Note: the PDK is modified. The flow below ran on IHP SG13G2 with a modified .lib file, in which the cells' delays, pin capacitances and power were randomly rescaled. The results are therefore not those of the original IHP SG13G2. The other PDK files (.lef, .gds, wire RC) are unchanged.

### config.mk
export PLATFORM = ihp-sg13g2
export DESIGN_NAME = stg_ma
export DESIGN_NICKNAME = d
export VERILOG_FILES = /design/src/rtl/stg_ma.sv
export SDC_FILE = /design/constraint.sdc
export NUM_CORES = 1
export LEC_CHECK = 0
export ABC_AREA = 1
export BUFFER_PORTS_ARGS = -buffer_cell sg13g2_buf_4
export CORE_UTILIZATION = 44
export CTS_CLUSTER_SIZE = 7
export DETAILED_ROUTE_END_ITERATION = 8
export LIB_FILES = /design/modified/sg13g2_stdcell_typ_1p20V_25C.lib
export PLACE_DENSITY = 0.78
export SKIP_CTS_REPAIR_TIMING = 1
export SLEW_MARGIN = 20
export SYNTH_ARGS = -nofsm -noshare
export SYNTH_HDL_FRONTEND = slang
export SYNTH_SLANG_ARGS = --single-unit
### constraint.sdc
create_clock -name iw_clk -period 3.1 [get_ports iw_clk]
set_clock_uncertainty 0.15 [all_clocks]
set_input_delay 0.465 -clock iw_clk [delete_from_list [all_inputs] [get_ports iw_clk]]
set_output_delay 0.465 -clock iw_clk [all_outputs]
set_load 0.005 [all_outputs]
### src/rtl/stg_ma.sv
// stg_ma: memory-access pipeline stage issuing word loads/stores over a req/ack handshake
//   iw_clk, iw_rst         clock, asynchronous active-high reset
//   iw_pc/instr/opc/tgt_*  execute-stage fields, forwarded registered on ow_*
//   iw_addr, iw_result     effective address and ALU result / store data
//   ow_result              write-back value (load data or ALU result)
//   ow_stall               combinational freeze of fetch/decode/execute
//   or_mem_*, iw_mem_*     data-memory request/ack interface
//   or_mem_fault           timeout pulse, only with STG_MA_TIMEOUT_EN defined
`ifndef SIZE_ADDR
`define SIZE_ADDR 24
`endif
`ifndef SIZE_DATA
`define SIZE_DATA 24
`endif
`ifndef SIZE_OPC
`define SIZE_OPC 6
`endif
`ifndef SIZE_TGT_GP
`define SIZE_TGT_GP 4
`endif
`ifndef SIZE_TGT_SR
`define SIZE_TGT_SR 2
`endif
`ifndef OPC_RU_LDu
`define OPC_RU_LDu 6'h10
`endif
`ifndef OPC_RU_STu
`define OPC_RU_STu 6'h11
`endif
`ifndef OPC_IU_STiu
`define OPC_IU_STiu 6'h12
`endif
`ifndef OPC_IS_STis
`define OPC_IS_STis 6'h13
`endif

module stg_ma #(
  parameter int TIMEOUT_CYC = 16
) (
  input  logic                    iw_clk,
  input  logic                    iw_rst,
  input  logic [`SIZE_ADDR-1:0]   iw_pc,
  output logic [`SIZE_ADDR-1:0]   ow_pc,
  input  logic [`SIZE_DATA-1:0]   iw_instr,
  output logic [`SIZE_DATA-1:0]   ow_instr,
  input  logic [`SIZE_OPC-1:0]    iw_opc,
  output logic [`SIZE_OPC-1:0]    ow_opc,
  input  logic [`SIZE_TGT_GP-1:0] iw_tgt_gp,
  input  logic                    iw_tgt_gp_we,
  output logic [`SIZE_TGT_GP-1:0] ow_tgt_gp,
  output logic                    ow_tgt_gp_we,
  input  logic [`SIZE_TGT_SR-1:0] iw_tgt_sr,
  input  logic                    iw_tgt_sr_we,
  output logic [`SIZE_TGT_SR-1:0] ow_tgt_sr,
  output logic                    ow_tgt_sr_we,
  input  logic [`SIZE_ADDR-1:0]   iw_addr,
  input  logic [`SIZE_DATA-1:0]   iw_result,
  output logic [`SIZE_DATA-1:0]   ow_result,
  output logic                    ow_stall,
  output logic                    or_mem_req,
  output logic                    or_mem_we,
  output logic [`SIZE_ADDR-1:0]   or_mem_addr,
  output logic [`SIZE_DATA-1:0]   or_mem_wdata,
  input  logic                    iw_mem_ack,
  input  logic [`SIZE_DATA-1:0]   iw_mem_rdata,
  output logic                    or_mem_fault
);
  typedef enum logic {IDLE, WAIT} state_t;
  state_t state_q, state_d;
  logic [`SIZE_ADDR-1:0] pc_q, pc_d, addr_q, addr_d;
  logic [`SIZE_DATA-1:0] instr_q, instr_d, result_q, result_d, wdata_q, wdata_d;
  logic [`SIZE_OPC-1:0] opc_q, opc_d;
  logic [`SIZE_TGT_GP-1:0] gp_q, gp_d;
  logic [`SIZE_TGT_SR-1:0] sr_q, sr_d;
  logic gp_we_q, gp_we_d, sr_we_q, sr_we_d, req_q, req_d, we_q, we_d;
  logic load, store, mem_op, ack, to;
  assign load = iw_opc == `OPC_RU_LDu;
  assign store = iw_opc == `OPC_RU_STu || iw_opc == `OPC_IU_STiu || iw_opc == `OPC_IS_STis;
  assign mem_op = load | store;
  assign ack = state_q == WAIT && iw_mem_ack;
  assign ow_stall = mem_op & ~(ack | to);
`ifdef STG_MA_TIMEOUT_EN
  logic [15:0] cnt_q, cnt_d;
  logic fault_q;
  assign to = state_q == WAIT && !iw_mem_ack && cnt_q == 16'(TIMEOUT_CYC - 1);
  // Held at zero while idle, so it is already clear on WAIT entry.
  assign cnt_d = state_q == IDLE ? 16'd0 : cnt_q + 16'd1;
  assign or_mem_fault = fault_q;
  always_ff @(posedge iw_clk or posedge iw_rst)
    if (iw_rst) begin
      cnt_q <= '0;
      fault_q <= 1'b0;
    end else begin
      cnt_q <= cnt_d;
      fault_q <= to;
    end
`else
  logic unused_timeout;
  assign unused_timeout = ^TIMEOUT_CYC;
  assign to = 1'b0;
  assign or_mem_fault = 1'b0;
`endif
  always_comb begin
    state_d = state_q;
    pc_d = pc_q;
    instr_d = instr_q;
    opc_d = opc_q;
    gp_d = gp_q;
    gp_we_d = gp_we_q;
    sr_d = sr_q;
    sr_we_d = sr_we_q;
    result_d = result_q;
    req_d = req_q;
    we_d = we_q;
    addr_d = addr_q;
    wdata_d = wdata_q;
    if (state_q == IDLE && mem_op) begin
      state_d = WAIT;
      req_d = 1'b1;
      we_d = store;
      addr_d = iw_addr;
      wdata_d = iw_result;
      opc_d = '0;
      gp_we_d = 1'b0;
      sr_we_d = 1'b0;
    end else if (state_q == IDLE || ack || to) begin
      state_d = IDLE;
      req_d = 1'b0;
      we_d = 1'b0;
      pc_d = iw_pc;
      instr_d = iw_instr;
      opc_d = iw_opc;
      gp_d = iw_tgt_gp;
      sr_d = iw_tgt_sr;
      gp_we_d = iw_tgt_gp_we & ~to;
      sr_we_d = iw_tgt_sr_we & ~to;
      result_d = to ? '0 : ack && load ? iw_mem_rdata : iw_result;
    end
  end
  always_ff @(posedge iw_clk or posedge iw_rst)
    if (iw_rst) begin
      state_q <= IDLE;
      pc_q <= '0;
      instr_q <= '0;
      opc_q <= '0;
      gp_q <= '0;
      gp_we_q <= 1'b0;
      sr_q <= '0;
      sr_we_q <= 1'b0;
      result_q <= '0;
      req_q <= 1'b0;
      we_q <= 1'b0;
      addr_q <= '0;
      wdata_q <= '0;
    end else begin
      state_q <= state_d;
      pc_q <= pc_d;
      instr_q <= instr_d;
      opc_q <= opc_d;
      gp_q <= gp_d;
      gp_we_q <= gp_we_d;
      sr_q <= sr_d;
      sr_we_q <= sr_we_d;
      result_q <= result_d;
      req_q <= req_d;
      we_q <= we_d;
      addr_q <= addr_d;
      wdata_q <= wdata_d;
    end
  assign ow_pc = pc_q;
  assign ow_instr = instr_q;
  assign ow_opc = opc_q;
  assign ow_tgt_gp = gp_q;
  assign ow_tgt_gp_we = gp_we_q;
  assign ow_tgt_sr = sr_q;
  assign ow_tgt_sr_we = sr_we_q;
  assign ow_result = result_q;
  assign or_mem_req = req_q;
  assign or_mem_we = we_q;
  assign or_mem_addr = addr_q;
  assign or_mem_wdata = wdata_q;
endmodule

### ihp-sg13g2_excerpts/config.mk
# Some lines of ihp-sg13g2/config.mk
# The design's config.mk overrides what is set with ?=.
export DONT_USE_CELLS += \
sg13g2_lgcp_1 \
sg13g2_sighold \
sg13g2_slgcp_1 \
sg13g2_dfrbp_2
export MIN_ROUTING_LAYER    ?= Metal2
export MAX_ROUTING_LAYER    ?= Metal5
### ihp-sg13g2_excerpts/tech.lef
# Some lines of ihp-sg13g2/lef/sg13g2_tech.lef
LAYER Metal1
  TYPE ROUTING ;
  DIRECTION HORIZONTAL ;
  PITCH 0.42 ;
  WIDTH 0.16 ;
END Metal1
LAYER Metal2
  TYPE ROUTING ;
  DIRECTION VERTICAL ;
  PITCH 0.48 ;
  WIDTH 0.20 ;
END Metal2
LAYER Metal3
  TYPE ROUTING ;
  DIRECTION HORIZONTAL ;
  PITCH 0.42 ;
  WIDTH 0.20 ;
END Metal3
LAYER Metal4
  TYPE ROUTING ;
  DIRECTION VERTICAL ;
  PITCH 0.48 ;
  WIDTH 0.20 ;
END Metal4
LAYER Metal5
  TYPE ROUTING ;
  DIRECTION HORIZONTAL ;
  PITCH 0.42 ;
  WIDTH 0.20 ;
END Metal5
# Some lines of ihp-sg13g2/lef/sg13g2_stdcell.lef
SITE CoreSite
  CLASS CORE ;
  SIZE 0.48 BY 3.78 ;
END CoreSite
### ihp-sg13g2_excerpts/setRC.tcl
# Some lines of ihp-sg13g2/setRC.tcl
# kohm/um and pF/um, for estimates until the routed wires are extracted.
set_layer_rc -layer Metal2 -resistance 2.53519E-03 -capacitance 1.69121E-04
set_layer_rc -layer Metal3 -resistance 1.54329E-03 -capacitance 1.82832E-04
set_layer_rc -layer Metal4 -resistance 6.31424E-04 -capacitance 1.66454E-04
set_layer_rc -layer Metal5 -resistance 6.84051E-04 -capacitance 8.57431E-05
set_wire_rc -signal -resistance 2.07259E-03 -capacitance 1.73072E-04
set_wire_rc -clock -resistance 2.48603E-03 -capacitance 1.44812E-04
### ihp-sg13g2_excerpts/modified/cells.lib
/* Modified .lib (not the original IHP SG13G2 values) */
/* An excerpt, not the whole library; the values are the modified ones that the flow read. It holds,
   for a selection of cell families, the type with the most instances after synthesis of run 1. Some
   cells of the worst setup path after layout of run 1 are included. Some of that path's arcs have
   their delay table, with only the index points near the path's slews and loads. Of an arc's
   conditions, only those that set its delay on the path are kept. The other tables are samples, cut
   to their first index points. Everything else is left out. */
/* /design/modified/sg13g2_stdcell_typ_1p20V_25C.lib (modified) */
library (sg13g2_stdcell_typ_1p20V_25C) {
  delay_model : table_lookup;
  capacitive_load_unit (1,pf);
  leakage_power_unit : "1pW";
  time_unit : "1ns";
  voltage_unit : "1V";
  nom_voltage : 1.2;
  power_lut_template (POWER_7x7ds1) {
    variable_1 : input_transition_time;
    variable_2 : total_output_net_capacitance;
  }
  lu_table_template (TIMING_DELAY_7x7ds1) {
    variable_1 : input_net_transition;
    variable_2 : total_output_net_capacitance;
  }
  power_lut_template (passive_POWER_7x1ds1) {
    variable_1 : input_transition_time;
  }
  cell (sg13g2_a21oi_1) {
    area : 9.072;
    cell_leakage_power : 165.992;
    pin (Y) {
      direction : "output";
      function : "!((A1*A2)+B1)";
      timing () {
        related_pin : "A1";
        timing_sense : negative_unate;
        timing_type : combinational;
        cell_rise (TIMING_DELAY_7x7ds1) {
          index_1 ("0.0186, 0.0966");
          index_2 ("0.001, 0.0234, 0.039");
          values ( \
            "0.0516012, 0.196573, 0.29561", \
            "0.0799126, 0.232278, 0.331781" \
          );
        }
      }
      internal_power () {
        related_pin : "B1";
        rise_power (POWER_7x7ds1) {
          index_1 ("0.0186, 0.0966");
          index_2 ("0.001, 0.0234, 0.039");
          values ( \
            "0.00282212, 0.00338519, 0.00333325", \
            "0.00274732, 0.00307201, 0.00313245" \
          );
        }
      }
    }
    pin (A1) {
      direction : "input";
      capacitance : 0.00229058;
      rise_capacitance : 0.0022693;
      fall_capacitance : 0.00231186;
    }
    pin (A2) {
      direction : "input";
      capacitance : 0.00231761;
      rise_capacitance : 0.00235282;
      fall_capacitance : 0.0022824;
    }
    pin (B1) {
      direction : "input";
      capacitance : 0.0021875;
      rise_capacitance : 0.00224109;
      fall_capacitance : 0.00213392;
    }
  }
  cell (sg13g2_buf_4) {
    area : 14.5152;
    pin (X) {
      direction : "output";
      function : "A";
      timing () {
        related_pin : "A";
        timing_sense : positive_unate;
        timing_type : combinational;
        cell_rise (TIMING_DELAY_7x7ds1) {
          index_1 ("0.0186, 0.0966");
          index_2 ("0.001, 0.0936");
          values ( \
            "0.112672, 0.23289", \
            "0.178974, 0.301073" \
          );
        }
      }
    }
    pin (A) {
      direction : "input";
      capacitance : 0.00340598;
      rise_capacitance : 0.00355046;
      fall_capacitance : 0.0032615;
    }
  }
  cell (sg13g2_buf_8) {
    area : 23.5872;
    cell_leakage_power : 637.275;
    pin (X) {
      direction : "output";
      function : "A";
    }
    pin (A) {
      direction : "input";
      capacitance : 0.00788052;
      rise_capacitance : 0.00801214;
      fall_capacitance : 0.0077489;
    }
  }
  cell (sg13g2_dfrbpq_1) {
    area : 48.9888;
    cell_leakage_power : 638.145;
    pin (Q) {
      direction : "output";
      function : "IQ";
      timing () {
        related_pin : "CLK";
        timing_sense : non_unate;
        timing_type : rising_edge;
        cell_rise (TIMING_DELAY_7x7ds1) {
          index_1 ("0.0186, 0.0966, 0.174");
          index_2 ("0.001, 0.0234");
          values ( \
            "0.187574, 0.265867", \
            "0.23266, 0.311642", \
            "0.263462, 0.3423" \
          );
        }
      }
    }
    pin (CLK) {
      direction : "input";
      capacitance : 0.00232653;
      rise_capacitance : 0.00249425;
      fall_capacitance : 0.00213085;
      internal_power () {
        rise_power (passive_POWER_7x1ds1) {
          index_1 ("0.0186, 0.0966, 0.174");
          values ( \
            "0.0151341, 0.0146049, 0.0146411" \
          );
        }
      }
    }
    pin (D) {
      direction : "input";
      capacitance : 0.00119248;
      rise_capacitance : 0.00118401;
      fall_capacitance : 0.00120096;
    }
    pin (RESET_B) {
      direction : "input";
      capacitance : 0.00427279;
      rise_capacitance : 0.00428114;
      fall_capacitance : 0.00426584;
    }
    ff (IQ,IQN) {
      clear : "RESET_B'";
      clocked_on : "CLK";
      next_state : "D";
    }
  }
  cell (sg13g2_inv_1) {
    area : 5.4432;
    cell_leakage_power : 97.655;
    pin (Y) {
      direction : "output";
      function : "!(A)";
    }
    pin (A) {
      direction : "input";
      capacitance : 0.00249468;
      rise_capacitance : 0.0025397;
      fall_capacitance : 0.00244967;
    }
  }
  cell (sg13g2_inv_2) {
    area : 7.2576;
    pin (Y) {
      direction : "output";
      function : "!(A)";
      timing () {
        related_pin : "A";
        timing_sense : negative_unate;
        timing_type : combinational;
        cell_fall (TIMING_DELAY_7x7ds1) {
          index_1 ("0.0186, 0.0966");
          index_2 ("0.001, 0.0468");
          values ( \
            "0.0188601, 0.0781169", \
            "0.0372977, 0.127801" \
          );
        }
      }
    }
    pin (A) {
      direction : "input";
      capacitance : 0.00493715;
      rise_capacitance : 0.00502547;
      fall_capacitance : 0.00484881;
    }
  }
  cell (sg13g2_mux2_1) {
    area : 18.144;
    cell_leakage_power : 236.485;
    pin (X) {
      direction : "output";
      function : "(!S*A0)+(S*A1)";
      timing () {
        related_pin : "S";
        timing_sense : negative_unate;
        timing_type : combinational;
        when : "(A0 * !A1)";
        cell_fall (TIMING_DELAY_7x7ds1) {
          index_1 ("0.174, 0.3294, 0.6408");
          index_2 ("0.001, 0.0234");
          values ( \
            "0.172007, 0.230646", \
            "0.199166, 0.257889", \
            "0.238891, 0.297636" \
          );
        }
      }
    }
    pin (A0) {
      direction : "input";
      capacitance : 0.00305861;
      rise_capacitance : 0.00310531;
      fall_capacitance : 0.00301189;
    }
    pin (A1) {
      direction : "input";
      capacitance : 0.00317307;
      rise_capacitance : 0.00321959;
      fall_capacitance : 0.00312655;
    }
    pin (S) {
      direction : "input";
      capacitance : 0.00555534;
      rise_capacitance : 0.00560625;
      fall_capacitance : 0.00550443;
    }
  }
  cell (sg13g2_nand2_1) {
    area : 7.2576;
    cell_leakage_power : 93.4324;
    pin (Y) {
      direction : "output";
      function : "!(A*B)";
    }
    pin (A) {
      direction : "input";
      capacitance : 0.00274163;
      rise_capacitance : 0.00278126;
      fall_capacitance : 0.00270201;
    }
    pin (B) {
      direction : "input";
      capacitance : 0.00282921;
      rise_capacitance : 0.00294123;
      fall_capacitance : 0.00271719;
    }
  }
  cell (sg13g2_nand2_2) {
    area : 10.8864;
    pin (Y) {
      direction : "output";
      function : "!(A*B)";
      timing () {
        related_pin : "A";
        timing_sense : negative_unate;
        timing_type : combinational;
        cell_fall (TIMING_DELAY_7x7ds1) {
          index_1 ("0.0186, 0.0966, 0.174");
          index_2 ("0.001, 0.0468, 0.078");
          values ( \
            "0.0438592, 0.203009, 0.308076", \
            "0.0768894, 0.268418, 0.374762", \
            "0.0955259, 0.325232, 0.438099" \
          );
        }
      }
    }
    pin (A) {
      direction : "input";
      capacitance : 0.00531204;
      rise_capacitance : 0.00540001;
      fall_capacitance : 0.00522408;
    }
    pin (B) {
      direction : "input";
      capacitance : 0.00542747;
      rise_capacitance : 0.00565469;
      fall_capacitance : 0.00520025;
    }
  }
  cell (sg13g2_nor2_1) {
    area : 7.2576;
    cell_leakage_power : 102.825;
    pin (Y) {
      direction : "output";
      function : "!(A+B)";
      internal_power () {
        related_pin : "B";
        rise_power (POWER_7x7ds1) {
          index_1 ("0.0186, 0.0966");
          index_2 ("0.001, 0.0234");
          values ( \
            "0.00322055, 0.00382292", \
            "0.00310027, 0.00345773" \
          );
        }
      }
    }
    pin (A) {
      direction : "input";
      capacitance : 0.00319271;
      rise_capacitance : 0.00316279;
      fall_capacitance : 0.00322264;
    }
    pin (B) {
      direction : "input";
      capacitance : 0.00306501;
      rise_capacitance : 0.00314241;
      fall_capacitance : 0.00298761;
    }
  }
  cell (sg13g2_nor2_2) {
    area : 10.8864;
    pin (Y) {
      direction : "output";
      function : "!(A+B)";
      timing () {
        related_pin : "B";
        timing_sense : negative_unate;
        timing_type : combinational;
        cell_rise (TIMING_DELAY_7x7ds1) {
          index_1 ("0.0186, 0.0966, 0.174");
          index_2 ("0.001, 0.0234, 0.039, 0.0648");
          values ( \
            "0.03572, 0.114215, 0.166721, 0.252725", \
            "0.0593226, 0.153228, 0.206914, 0.29352", \
            "0.0714679, 0.185855, 0.244289, 0.33328" \
          );
        }
      }
    }
    pin (A) {
      direction : "input";
      capacitance : 0.00609349;
      rise_capacitance : 0.00604548;
      fall_capacitance : 0.00614149;
    }
    pin (B) {
      direction : "input";
      capacitance : 0.00588454;
      rise_capacitance : 0.00603868;
      fall_capacitance : 0.00573039;
    }
  }
  cell (sg13g2_o21ai_1) {
    area : 9.072;
    cell_leakage_power : 186.161;
    pin (Y) {
      direction : "output";
      function : "!((A1+A2)*B1)";
      timing () {
        related_pin : "A1";
        timing_sense : negative_unate;
        timing_type : combinational;
        cell_rise (TIMING_DELAY_7x7ds1) {
          index_1 ("0.0186, 0.0966");
          index_2 ("0.001, 0.0234, 0.039");
          values ( \
            "0.0681783, 0.2281, 0.337604", \
            "0.0972553, 0.261153, 0.370945" \
          );
        }
      }
    }
    pin (A1) {
      direction : "input";
      capacitance : 0.00367499;
      rise_capacitance : 0.00377596;
      fall_capacitance : 0.00357402;
    }
    pin (A2) {
      direction : "input";
      capacitance : 0.00364125;
      rise_capacitance : 0.00384502;
      fall_capacitance : 0.00343749;
    }
    pin (B1) {
      direction : "input";
      capacitance : 0.0034985;
      rise_capacitance : 0.00359659;
      fall_capacitance : 0.00340041;
    }
  }
  cell (sg13g2_tielo) {
    area : 7.2576;
    cell_leakage_power : 58.4265;
    pin (L_LO) {
      direction : "output";
      function : "0";
    }
  }
}
Results with the modified .lib:
* After elaboration in Yosys (flattened, before gate mapping) *
Index checks and enable logic that the tools add are counted.

operators by class
  bitwise logic cells = 5
  reduce and logical (&&, ||, !) cells = 8
  muxes and demuxes = 10
  equal/unequal tests = 4

operators with widths
  cell                count
  $eq 6x5->1 const B  4
  $mux 24             1
  $mux 6              2
  $mux 1              7
  $logic_and 1x1->1   3
  $logic_or 1x1->1    3
  $not 1->1           3
  $reduce_and 2->1    1
  $reduce_bool 2->1   1
  $and 1x1->1         1
  $or 1x1->1          1

storage, ports and cells
  bits of input ports = 137
  bits in registers = 136
  output and inout bits = 138

* Depth between registers and ports, before layout *
Gate-level depths: netlist of run 1.

  depth after elaboration = 7
  depth in mapped cells = 9
  depth with buffers taken out = 7

* Worst setup path before layout of run 1 *
Ideal clock, no wire load.

  kind = input-to-reg
  start point = input iw_opc[4]
  end point = register instr_q[10], in the netlist ow_instr[10]
  setup slack = 1.406 ns
  data arrival time = 1.398 ns
  stages = 9
  cells stage by stage = inv_2 nor2_2 nand2_2 o21ai_1 buf_8 buf_16 buf_16 nor2_1 a21oi_2

between the ends
  longest elaborated chain between the ends = 7

RTL lines
  what                                            line  source
  start: declaration                              46    input logic [`SIZE_OPC-1:0] iw_opc,
  $eq 6x5->1 (no source line)                     --
  $logic_or 1x1->1 (no source line) (2 in a row)  --
  $or 1x1->1 *                                    79    assign mem_op = load | store;
  $logic_and 1x1->1 *                             117   if (state_q == IDLE && mem_op) begin
  $not 1->1 (no source line) *                    --
  $reduce_and 2->1 (no source line) *             --
  end signal: assignment                          158   instr_q <= instr_d;
  end: declaration                                71    logic [`SIZE_DATA-1:0] instr_q, instr_d, result_q, result_d, wdata_q, wdata_d;

Every way passes the cells marked *; elsewhere a longest branch is shown, timed or not.
A chain may end at the register's enable or synchronous reset.

* Final worst setup path of run 1 *
  start point = input iw_opc[4]
  end point = register addr_q[15], in the netlist or_mem_addr[15]

between the ends
  longest elaborated chain between the ends = 5

RTL lines
  what                                            line  source
  $eq 6x5->1 (no source line)                     --
  $logic_or 1x1->1 (no source line) (2 in a row)  --
  $or 1x1->1 *                                    79
  $logic_and 1x1->1 *                             117
  end signal: assignment                          167   addr_q <= addr_d;
  end: declaration                                70    logic [`SIZE_ADDR-1:0] pc_q, pc_d, addr_q, addr_d;

Marked as above.

* Cells and area after synthesis of run 1, for the excerpt's cell types *
cells by type
  cell type        count  area of all instances (um^2)
  dfrbpq_1         136    6662.5
  nor2_1           129    936.2
  a21oi_1          111    1007.0
  inv_1            91     495.3
  mux2_1           27     489.9
  nand2_1          24     174.2
  buf_8            14     330.2
  nor2_2           6      65.3
  buf_4            5      72.6
  nand2_2          2      21.8
  o21ai_1          1      9.1
  inv_2            1      7.3
  tielo            1      7.3
  other types (6)  37     562.2
  total            585    10840.8

* Slew, load and delay along the final worst setup path of run 1 *
With extracted wires. A load is pins plus wire; the timer also models wire resistance, so a delay can differ from the table's value at that load.

start of the path
  kind = input-to-reg
  input arrival = 0.4650 ns

arc by arc
  cell type      pins  edges       input wire delay (ns)  slew at the input (ns)  load (pF)  cell delay (ns)  arrival at the output (ns)
  dlygate4sd3_1  A->X  rise->rise  0.0000                 0.0000                  0.0064     0.5633           1.0283
  buf_4          A->X  rise->rise  0.0001                 0.0739                  0.0115     0.1735           1.2020
  inv_2          A->Y  rise->fall  0.0001                 0.0492                  0.0072     0.0358           1.2379
  nor2_2         B->Y  fall->rise  0.0001                 0.0238                  0.0145     0.0852           1.3232
  nand2_2        A->Y  rise->fall  0.0002                 0.0876                  0.0290     0.1877           1.5110
  nor2_2         B->Y  fall->rise  0.0003                 0.1650                  0.0366     0.2308           1.7421
  buf_1          A->X  rise->rise  0.0005                 0.2063                  0.0427     0.3670           2.1097
  buf_1          A->X  rise->rise  0.0016                 0.2856                  0.0577     0.4594           2.5707
  mux2_1         S->X  rise->fall  0.0010                 0.3812                  0.0036     0.2125           2.7842

at the end point
  data arrival time = 2.7842 ns
  data required time = 3.4229 ns
  setup slack = 0.6386 ns

Results with the modified .lib:
==> results.json, run 1 <==
{
  "grt.total_usage_pct": 9.35,
  "crit_buf_inv": 5,
  "die_w_um": 192,
  "wl_metal2_mm": 18.7,
  "metal4_length_mm": 1.61,
  "fp.dieH_um": 192,
  "crit_chain": "dlygate4sd3_1 -> buf_4 -> inv_2 -> nor2_2 -> nand2_2 -> nor2_2 -> buf_1 -> buf_1 -> mux2_1",
  "insertion_delay_ns": 0.61,
  "dp_hpwl_mm": 21.2,
  "cts-buffers-inserted": 49,
  "synth_top_area_cell": "dfrbpq_1",
  "overflow": 0,
  "period_share_pct": 79.4,
  "slowest_stage": "dlygate4sd3_1",
  "critical_path.top_delay_family": "buffers and inverters",
  "num_rows": 41,
  "slew_violations": 0,
  "netSwitchingPower_uw": 963,
  "place_congestion": 0.554,
  "vias_per_cell": 5.46,
  "tightestPinTransition_ns": 0.390,
  "io_buffers": 273,
  "nNetsFinal": 1225,
  "vias": 5968,
  "clock_path_buffers": 3,
  "switching_share_pct": 13.4,
  "seqPwrFrac_pct": 51.4,
  "p_int_mw": 6.22,
  "syn_area_um2": 10800,
  "setup_tns_ns": 0,
  "setup_viol": 0,
  "rsz0062_at_grt": "no",
  "num_io_pins": 275,
  "clkPwrFrac_pct": 36.1,
  "antenna_found_initial": 0,
  "drv_fanout": 1,
  "ys_types": 19,
  "yosysSeqAreaShare_pct": 61.5,
  "period_minus_slack_ns": 2.46,
  "status": "finished with violations",
  "route.metal3.wl_mm": 11.9,
  "grt_pass1_wl_mm": 38.2,
  "grt_start_max_net_pins": 17,
  "finalHoldViolCount": 0,
  "wl_per_cell_um": 29.4,
  "path_class": "input port to register",
  "cp-end-kind": "register",
  "core_um2": 24300,
  "powerDensity_nw_per_um2": 389,
  "hp-class": "register to register",
  "syn_inst": 585,
  "first_global_vias": 5326,
  "area_delta_synth_final_pct": 70.6,
  "maxCapViolCount": 0,
  "synth.yosys.warnings": 1,
  "cts_tree": "done",
  "wl_mm": 32.2,
  "first_iter_violations": 412,
  "htree_levels": 5,
  "static-leakage-power_nw": 606,
  "cts.sinks": 136,
  "syn_nets": 722,
  "drtPass1Iterations": 5,
  "fill_cells": 871,
  "ir_drop_mv": 4.96,
  "die-area_um2": 36900,
  "comb_power_share_pct": 12.5,
  "fin_cells": 1094,
  "cts_root_buffer": "buf_8",
  "drc": 0,
  "violations": "fanout limit",
  "start_util_pct": 44.7,
  "crit_required_ns": 3.42,
  "crit_fanout": 8,
  "nWellTaps": 0,
  "layout-drive-gt1-share_pct": 32.9,
  "crit_arrival_ns": 2.78,
  "antennaDiodeCount": 0,
  "yosysTopAreaCellShare_pct": 61.5,
  "start_kind": "input port",
  "ys_seq_elements": 136,
  "ys_top_cells_by_area": "dfrbpq_1 61%, a21oi_1 9.3%, nor2_1 8.6%",
  "max_slew_margin_pct": 84.4,
  "dp.cells": 903,
  "postRouteAntennaNets": 0,
  "clk_pin_slew_ns": 0.04,
  "slowest_delay_ns": 0.56,
  "maxClockFrequency_mhz": 406,
  "syn_avg_cell_area_um2": 18.5
}
==> power by group through the flow <==
| stage | Combinational (mW) | Clock [mW] | Sequential (mW) |
|---|---|---|---|
| floorplan | 0.227 | 0 | 3.72 |
| global placement | 0.731 | 0 | 3.71 |
| detailed placement | 0.743 | 0 | 3.71 |
| CTS | 0.746 | 2.59 | 3.68 |
| global route | 0.956 | 2.70 | 3.71 |
| finish | 0.898 | 2.59 | 3.69 |
==> final timing paths <==
path,startpoint,to,slack [ns],cells past startpoint
max,iw_opc[4],or_mem_addr[15],0.64,9
max in group asynchronous,iw_rst,ow_result[3],1.65,5
min,ow_instr[16],ow_instr[16],0.19,2
max reg2reg,state_q,ow_pc[13],0.89,9
min reg2reg,ow_instr[16],ow_instr[16],0.19,2
min in group asynchronous,iw_rst,ow_result[16],0.33,3
==> synthesized netlist by cell type (all sizes together) <==
cell type / count
a21oi: 126
a22oi: 6
buf: 34
dfrbpq: 136
inv: 92
mux2: 27
nand2: 26
nor2: 135
nor2b: 1
o21ai: 1
tielo: 1
==> per-layer routing <==
| metal | global-route usage [%] | vias to the layer above | share of wire (%) |
|---|---|---|---|
| Metal1 | - | 2969 | - |
| Metal2 | 24.3 | 2831 | 58 |
| Metal3 | 14.1 | 168 | 37 |
| Metal4 | 0 | 0 | 5.0 |
| Metal5 | 0 | - | 0 |
==> metrics by stage <==
stage	worst slack, ns	area [um2]	util, %	power (mW)	hold WS (ns)
floorplan	0.0301	10800	-	3.95	0.168
global placement	0.828	14700	60.7	4.44	0.173
detailed placement	0.757	14700	60.7	4.46	0.177
CTS	1.02	16300	67.2	7.02	-0.109
global route	0.585	18500	76.3	7.37	0.182
finish	0.639	18500	76.3	7.19	0.187
==> cell type report <==
type                    count  area, um2  share of cell area [%]
inverters                  92        503                    2.72
flip-flops and latches    136       6660                    36.0
repair buffers            486       6750                    36.5
multi-input cells         322       3000                    16.2
tie cells                   1       7.26                  0.0392
clock buffers              57       1580                    8.53
==> logic make-up (layout without fill, tap and decap cells) <==
family | after synthesis | after routing | synth area share [%]
other | 1 | 1 | 0.0669
buffers and inverters | 126 | 635 | 10.8
AOI/OAI and AO/OA | 133 | 133 | 12.0
and+or+nand+nor | 162 | 162 | 11.1
muxes | 27 | 27 | 4.52
DFF | 136 | 136 | 61.5
==> worst reg2reg max path: cells and delay by family, from the launching register on <==
| kind | cells | stage delay (ns) |
|---|---|---|
| buf+inv | 5 | 0.99 |
| simple gates | 2 | 0.40 |
| flops | 1 | 0.31 |
| compound gates | 2 | 0.20 |
==> sequential cells by signal (all words and copies together) (netlist names) <==
signal	cells
ow_tgt_gp	4
or_mem_addr	24
or_mem_we	1
ow_instr	24
ow_opc	6
ow_tgt_sr	2
ow_tgt_gp_we	1
or_mem_wdata	24
ow_tgt_sr_we	1
ow_result	24
ow_pc	24
state_q	1
==> cells in the final DEF (no fill, tap or decap) <==
| cell | instances |
|---|---|
| nor2_1 | 129 |
| nor2_2 | 6 |
| inv_2 | 1 |
| a22oi_1 | 6 |
| dfrbpq_1 | 136 |
| a21oi_2 | 15 |
| buf_16 | 16 |
| dlygate4sd3_1 | 134 |
| buf_2 | 13 |
| nand2_1 | 24 |
| a21oi_1 | 111 |
| nor2b_1 | 1 |
| mux2_1 | 27 |
| o21ai_1 | 1 |
| nand2_2 | 2 |
| inv_1 | 91 |
| tielo | 1 |
| buf_1 | 73 |
| buf_4 | 273 |
| buf_8 | 34 |
Note: power is estimated with default switching activity, not from simulation.
==> run 2: changes to the inputs <==
- clock period: 3.1 -> 2.25 ns (I/O delays scaled with it)
Results with the modified .lib:
==> run 2 against run 1 <==
The run still ends with fanout limit unresolved. Global-route usage is 0.34 points higher. Clock power is 39% higher. Critical path depth is 2 higher. Via count is 2.3% higher. Flip-flop and latch count stayed put. Core utilization is 0.76 points higher. Power is 39% higher. Sequential power is 38% higher. Register-to-register slack worse by 0.76 ns.
==> results.json, run 2 (synthesized netlist as in run 1, its figures left out) <==
{
  "grt_pass1_wl_mm": 39.6,
  "hp-class": "input port to register",
  "antennaDiodeCount": 0,
  "maxCapViolCount": 0,
  "cts_root_buffer": "buf_8",
  "status": "finished with violations",
  "nNetsFinal": 1233,
  "drv_fanout": 1,
  "vias": 6105,
  "ir_drop_mv": 7.14,
  "htree_levels": 5,
  "cts.sinks": 136,
  "first_global_vias": 5387,
  "postRouteAntennaNets": 0,
  "place_congestion": 0.566,
  "path_class": "input port to register",
  "setup_ws_ns": 0.0369,
  "max_slew_margin_pct": 79.4,
  "cp-startpoint": "iw_mem_ack",
  "fp.dieH_um": 192,
  "final-seq-area_um2": 6660,
  "cts-buffers-inserted": 49,
  "grt_start_max_net_pins": 17,
  "grt.total_usage_pct": 9.69,
  "slowest_delay_ns": 0.57,
  "clk_pin_slew_ns": 0.04,
  "multiInputGateArea_um2": 3000,
  "min_from": "iw_opc[3]",
  "slowest_stage": "dlygate4sd3_1",
  "pre_cts_ws_ns": -0.0199,
  "crit_fanout": 8,
  "r2r-start": "state_q",
  "final_common_cell": "buf_4",
  "insertion_delay_ns": 0.61,
  "die_w_um": 192,
  "wl_per_cell_um": 30.6,
  "vias_per_cell": 5.54,
  "start_kind": "input port",
  "critical_path.top_delay_family": "buffers and inverters",
  "cp-end-kind": "register",
  "start_util_pct": 44.7,
  "utilization_pct": 77.0,
  "crit_chain": "dlygate4sd3_1 -> buf_4 -> nor2_1 -> inv_1 -> o21ai_1 -> buf_8 -> buf_8 -> buf_1 -> buf_2 -> nor2_1 -> a21oi_2",
  "wl_mm": 33.8,
  "cts_tree": "done",
  "violations": "fanout limit",
  "num_io_pins": 275,
  "period_share_pct": 98.4,
  "crit_buf_inv": 7,
  "layout-drive-gt1-share_pct": 34.2,
  "setup_viol": 0,
  "io_buffers": 273,
  "static-leakage-power_nw": 602,
  "powerDensity_nw_per_um2": 533,
  "num_rows": 41,
  "setup_tns_ns": 0,
  "crit_arrival_ns": 2.53,
  "area_delta_synth_final_pct": 72.3,
  "maxClockFrequency_mhz": 452,
  "antenna_found_initial": 0,
  "nWellTaps": 0,
  "core_um2": 24300,
  "tightestPinTransition_ns": 0.515,
  "dp_hpwl_mm": 21.5,
  "overflow": 0,
  "clock_path_buffers": 3,
  "slew_violations": 0,
  "first_iter_violations": 473,
  "finalHoldViolCount": 0,
  "die-area_um2": 36900,
  "period_minus_slack_ns": 2.21,
  "crit_required_ns": 2.57,
  "drc": 0,
  "mostFrequentLayoutCells": "273 x buf_4, 136 x dfrbpq_1, 135 x dlygate4sd3_1",
  "drtPass1Iterations": 5,
  "fill_cells": 849
}
run 2: cell types whose count changed in the layout (fill, tap and decap cells not counted), sizes merged:
cell         delta
dlygate4sd3     +1
buf             +7
run 2: layout make-up:
type	instances	area share, %
Clock buffer	57	8.44
Timing Repair Buffer	494	37.1
Multi-Input combinational cell	322	16.0
Sequential cell	136	35.7
Inverter	92	2.70
Tie cell	1	0.0389
run 2: power by group:
group	switching, mW	internal, mW
Combinational	0.392	0.882
Clock	0.832	2.76
Sequential	0.138	4.95
run 2: final timing paths:
check                                        end  slack [ns]  depth (start not counted)
worst max-delay path                 ow_instr[8]        0.04                         11
worst min register to register         ow_pc[12]        0.19                          2
max in group asynchronous       or_mem_wdata[10]        1.21                          4
worst max register to register       ow_instr[8]        0.13                         10
min in group asynchronous              ow_pc[11]        0.19                          3
worst min-delay path             or_mem_wdata[9]         0.1                          5
run 2: per-stage QoR:
stage | power [mW] | instance area [um2] | hold WS (ns) | cells
4_1_cts | 9.72 | 16500 | -0.243 | 967
2_1_floorplan | 5.42 | 10800 | 0.168 | 585
6_report | 9.95 | 18700 | 0.0998 | 1102
5_1_grt | 10.2 | 18700 | 0.0818 | 1102
3_5_place_dp | 6.16 | 14900 | 0.175 | 910
3_3_place_gp | 6.14 | 14900 | 0.172 | 909
run 2: routing by layer:
metal / part of all wire [%] / vias to the layer above / GRT usage (%) / routed length (um)
Metal1: - / 2994 / - / -
Metal4: 4.8 / 0 / 0.0485 / 1620
Metal5: 0 / - / 0 / 0
Metal2: 58 / 2899 / 25.0 / 19600
Metal3: 37 / 212 / 14.8 / 12600
run 2: worst min-delay path: stages:
cell and delay (ns):
buf_4 0.11, nor2_2 0.05, nand2_2 0.10, nor2_2 0.11, a21oi_1 0.09
==> run 3: changes to the inputs <==
- HOLD_SLACK_MARGIN: not set -> 0.1
Results with the modified .lib:
==> run 3 against run 2 <==
The run still ends with fanout limit unresolved. Wire length fell by 0.28%. Die area did not move. Critical path type unchanged. Sequential share of layout area about the same. Highest routed layer is now Metal5.
==> results.json, run 3 (synthesized netlist as in run 1, its figures left out) <==
{
  "status": "finished with violations",
  "violations": "fanout limit",
  "setup_viol": 0,
  "maxCapViolCount": 0,
  "hp-class": "input port to register",
  "final_cell_area_um2": 18700,
  "slowest_stage": "dlygate4sd3_1",
  "clock_path_buffers": 3,
  "rr_endpoint": "ow_instr[8]",
  "grt_pass1_wl_mm": 39.6,
  "layout-drive-gt1-share_pct": 34.2,
  "num_rows": 41,
  "pre_cts_ws_ns": -0.0199,
  "reg2reg_depth": 10,
  "wl_mm": 33.7,
  "fill_cells": 842,
  "io_buffers": 273,
  "insertion_delay_ns": 0.61,
  "cts-buffers-inserted": 49,
  "core_um2": 24300,
  "path_class": "input port to register",
  "crit_fanout": 8,
  "cts.sinks": 136,
  "crit_end": "ow_instr[8]",
  "drc": 0,
  "antennaDiodeCount": 0,
  "htree_levels": 5,
  "first_iter_violations": 469,
  "period_share_pct": 97.0,
  "period_minus_slack_ns": 2.18,
  "powerDensity_nw_per_um2": 533,
  "area_delta_synth_final_pct": 72.5,
  "cts_root_buffer": "buf_8",
  "place_area_um2": 14900,
  "drtPass1Iterations": 5,
  "ir_drop_mv": 7.14,
  "crit_arrival_ns": 2.50,
  "mostFrequentLayoutCells": "273 x buf_4, 136 x dlygate4sd3_1, 136 x dfrbpq_1",
  "antenna_found_initial": 0,
  "grt.total_usage_pct": 9.69,
  "postRouteAntennaNets": 0,
  "final_common_cell": "buf_4",
  "overflow": 0,
  "place_congestion": 0.566,
  "max_slew_margin_pct": 78.6,
  "nWellTaps": 0,
  "wl_per_cell_um": 30.5,
  "slew_violations": 0,
  "setup_ws_ns": 0.0685,
  "vias_per_cell": 5.52,
  "cp-startpoint": "iw_mem_ack",
  "maxClockFrequency_mhz": 458,
  "slowest_delay_ns": 0.57,
  "dp_hpwl_mm": 21.5,
  "first_global_vias": 5387,
  "die_w_um": 192,
  "vias": 6084,
  "static-leakage-power_nw": 603,
  "finalHoldViolCount": 0,
  "crit_chain": "dlygate4sd3_1 -> buf_4 -> nor2_1 -> inv_1 -> o21ai_1 -> buf_8 -> buf_8 -> buf_1 -> buf_2 -> nor2_1 -> a21oi_2",
  "crit_buf_inv": 7,
  "crit_required_ns": 2.57,
  "fp.dieH_um": 192,
  "r2r_setup_slack_ns": 0.14,
  "critical_path.top_delay_family": "buffers and inverters",
  "die-area_um2": 36900,
  "r2r-start": "state_q",
  "nNetsFinal": 1234,
  "cts_tree": "done",
  "path_depth": 11,
  "cp-end-kind": "register",
  "drv_fanout": 1,
  "grt_start_max_net_pins": 17,
  "utilization_pct": 77.1,
  "tightestPinTransition_ns": 0.536,
  "num_io_pins": 275,
  "setup_tns_ns": 0,
  "start_util_pct": 44.7,
  "start_kind": "input port",
  "clk_pin_slew_ns": 0.04
}
==> run 3: changes by cell type in the layout (fill, tap and decap cells not counted) <==
cell / delta
dlygate4sd3_1: +1
==> run 3: layout make-up <==
cell class              count  area, um2  area share (%)
clock buffers              57       1580            8.43
inverters                  92        504            2.70
multi-input cells         322       3000            16.0
flip-flops and latches    136       6660            35.6
tie cells                   1       7.26          0.0388
repair buffers            495       6950            37.2
==> run 3: worst min-delay path: stages <==
cell and delay, ns:
buf_4 0.11, nor2_2 0.04, nand2_2 0.10, nor2_2 0.13
nand2_1 0.08, a21oi_1 0.06
==> run 3: through the flow <==
stage / power (mW) / cells / hold slack, ns
5_1_grt: 10.2 / 1103 / 0.146
2_1_floorplan: 5.42 / 585 / 0.168
3_3_place_gp: 6.14 / 909 / 0.172
4_1_cts: 9.72 / 967 / -0.243
3_5_place_dp: 6.16 / 910 / 0.175
6_report: 9.96 / 1103 / 0.142
==> run 3: where the power goes <==
| group | switching (mW) | total (mW) | internal, mW |
|---|---|---|---|
| registers | 0.137 | 5.09 | 4.95 |
| logic | 0.388 | 1.28 | 0.889 |
| clock network | 0.837 | 3.59 | 2.76 |
| total | 1.36 | 9.96 | 8.60 |
==> run 3: per-layer routing <==
| metal | GRT usage, % | vias up | routed length (um) |
|---|---|---|---|
| Metal4 | 0.0485 | 2 | 1850 |
| Metal5 | 0 | - | 30 |
| Metal1 | - | 2997 | - |
| Metal2 | 25.0 | 2884 | 19400 |
| Metal3 | 14.8 | 201 | 12400 |
==> run 3: how the worst min path moves through the flow <==
stage               cells after the start              end          from
floorplan                               2     ow_instr[15]  ow_instr[15]
global placement                        2         ow_pc[0]      ow_pc[0]
detailed placement                      2     ow_instr[20]  ow_instr[20]
CTS                                     2  or_mem_addr[20]   iw_addr[20]
global route                            6     ow_result[9]     iw_opc[2]
finish                                  6     ow_result[0]     iw_opc[2]
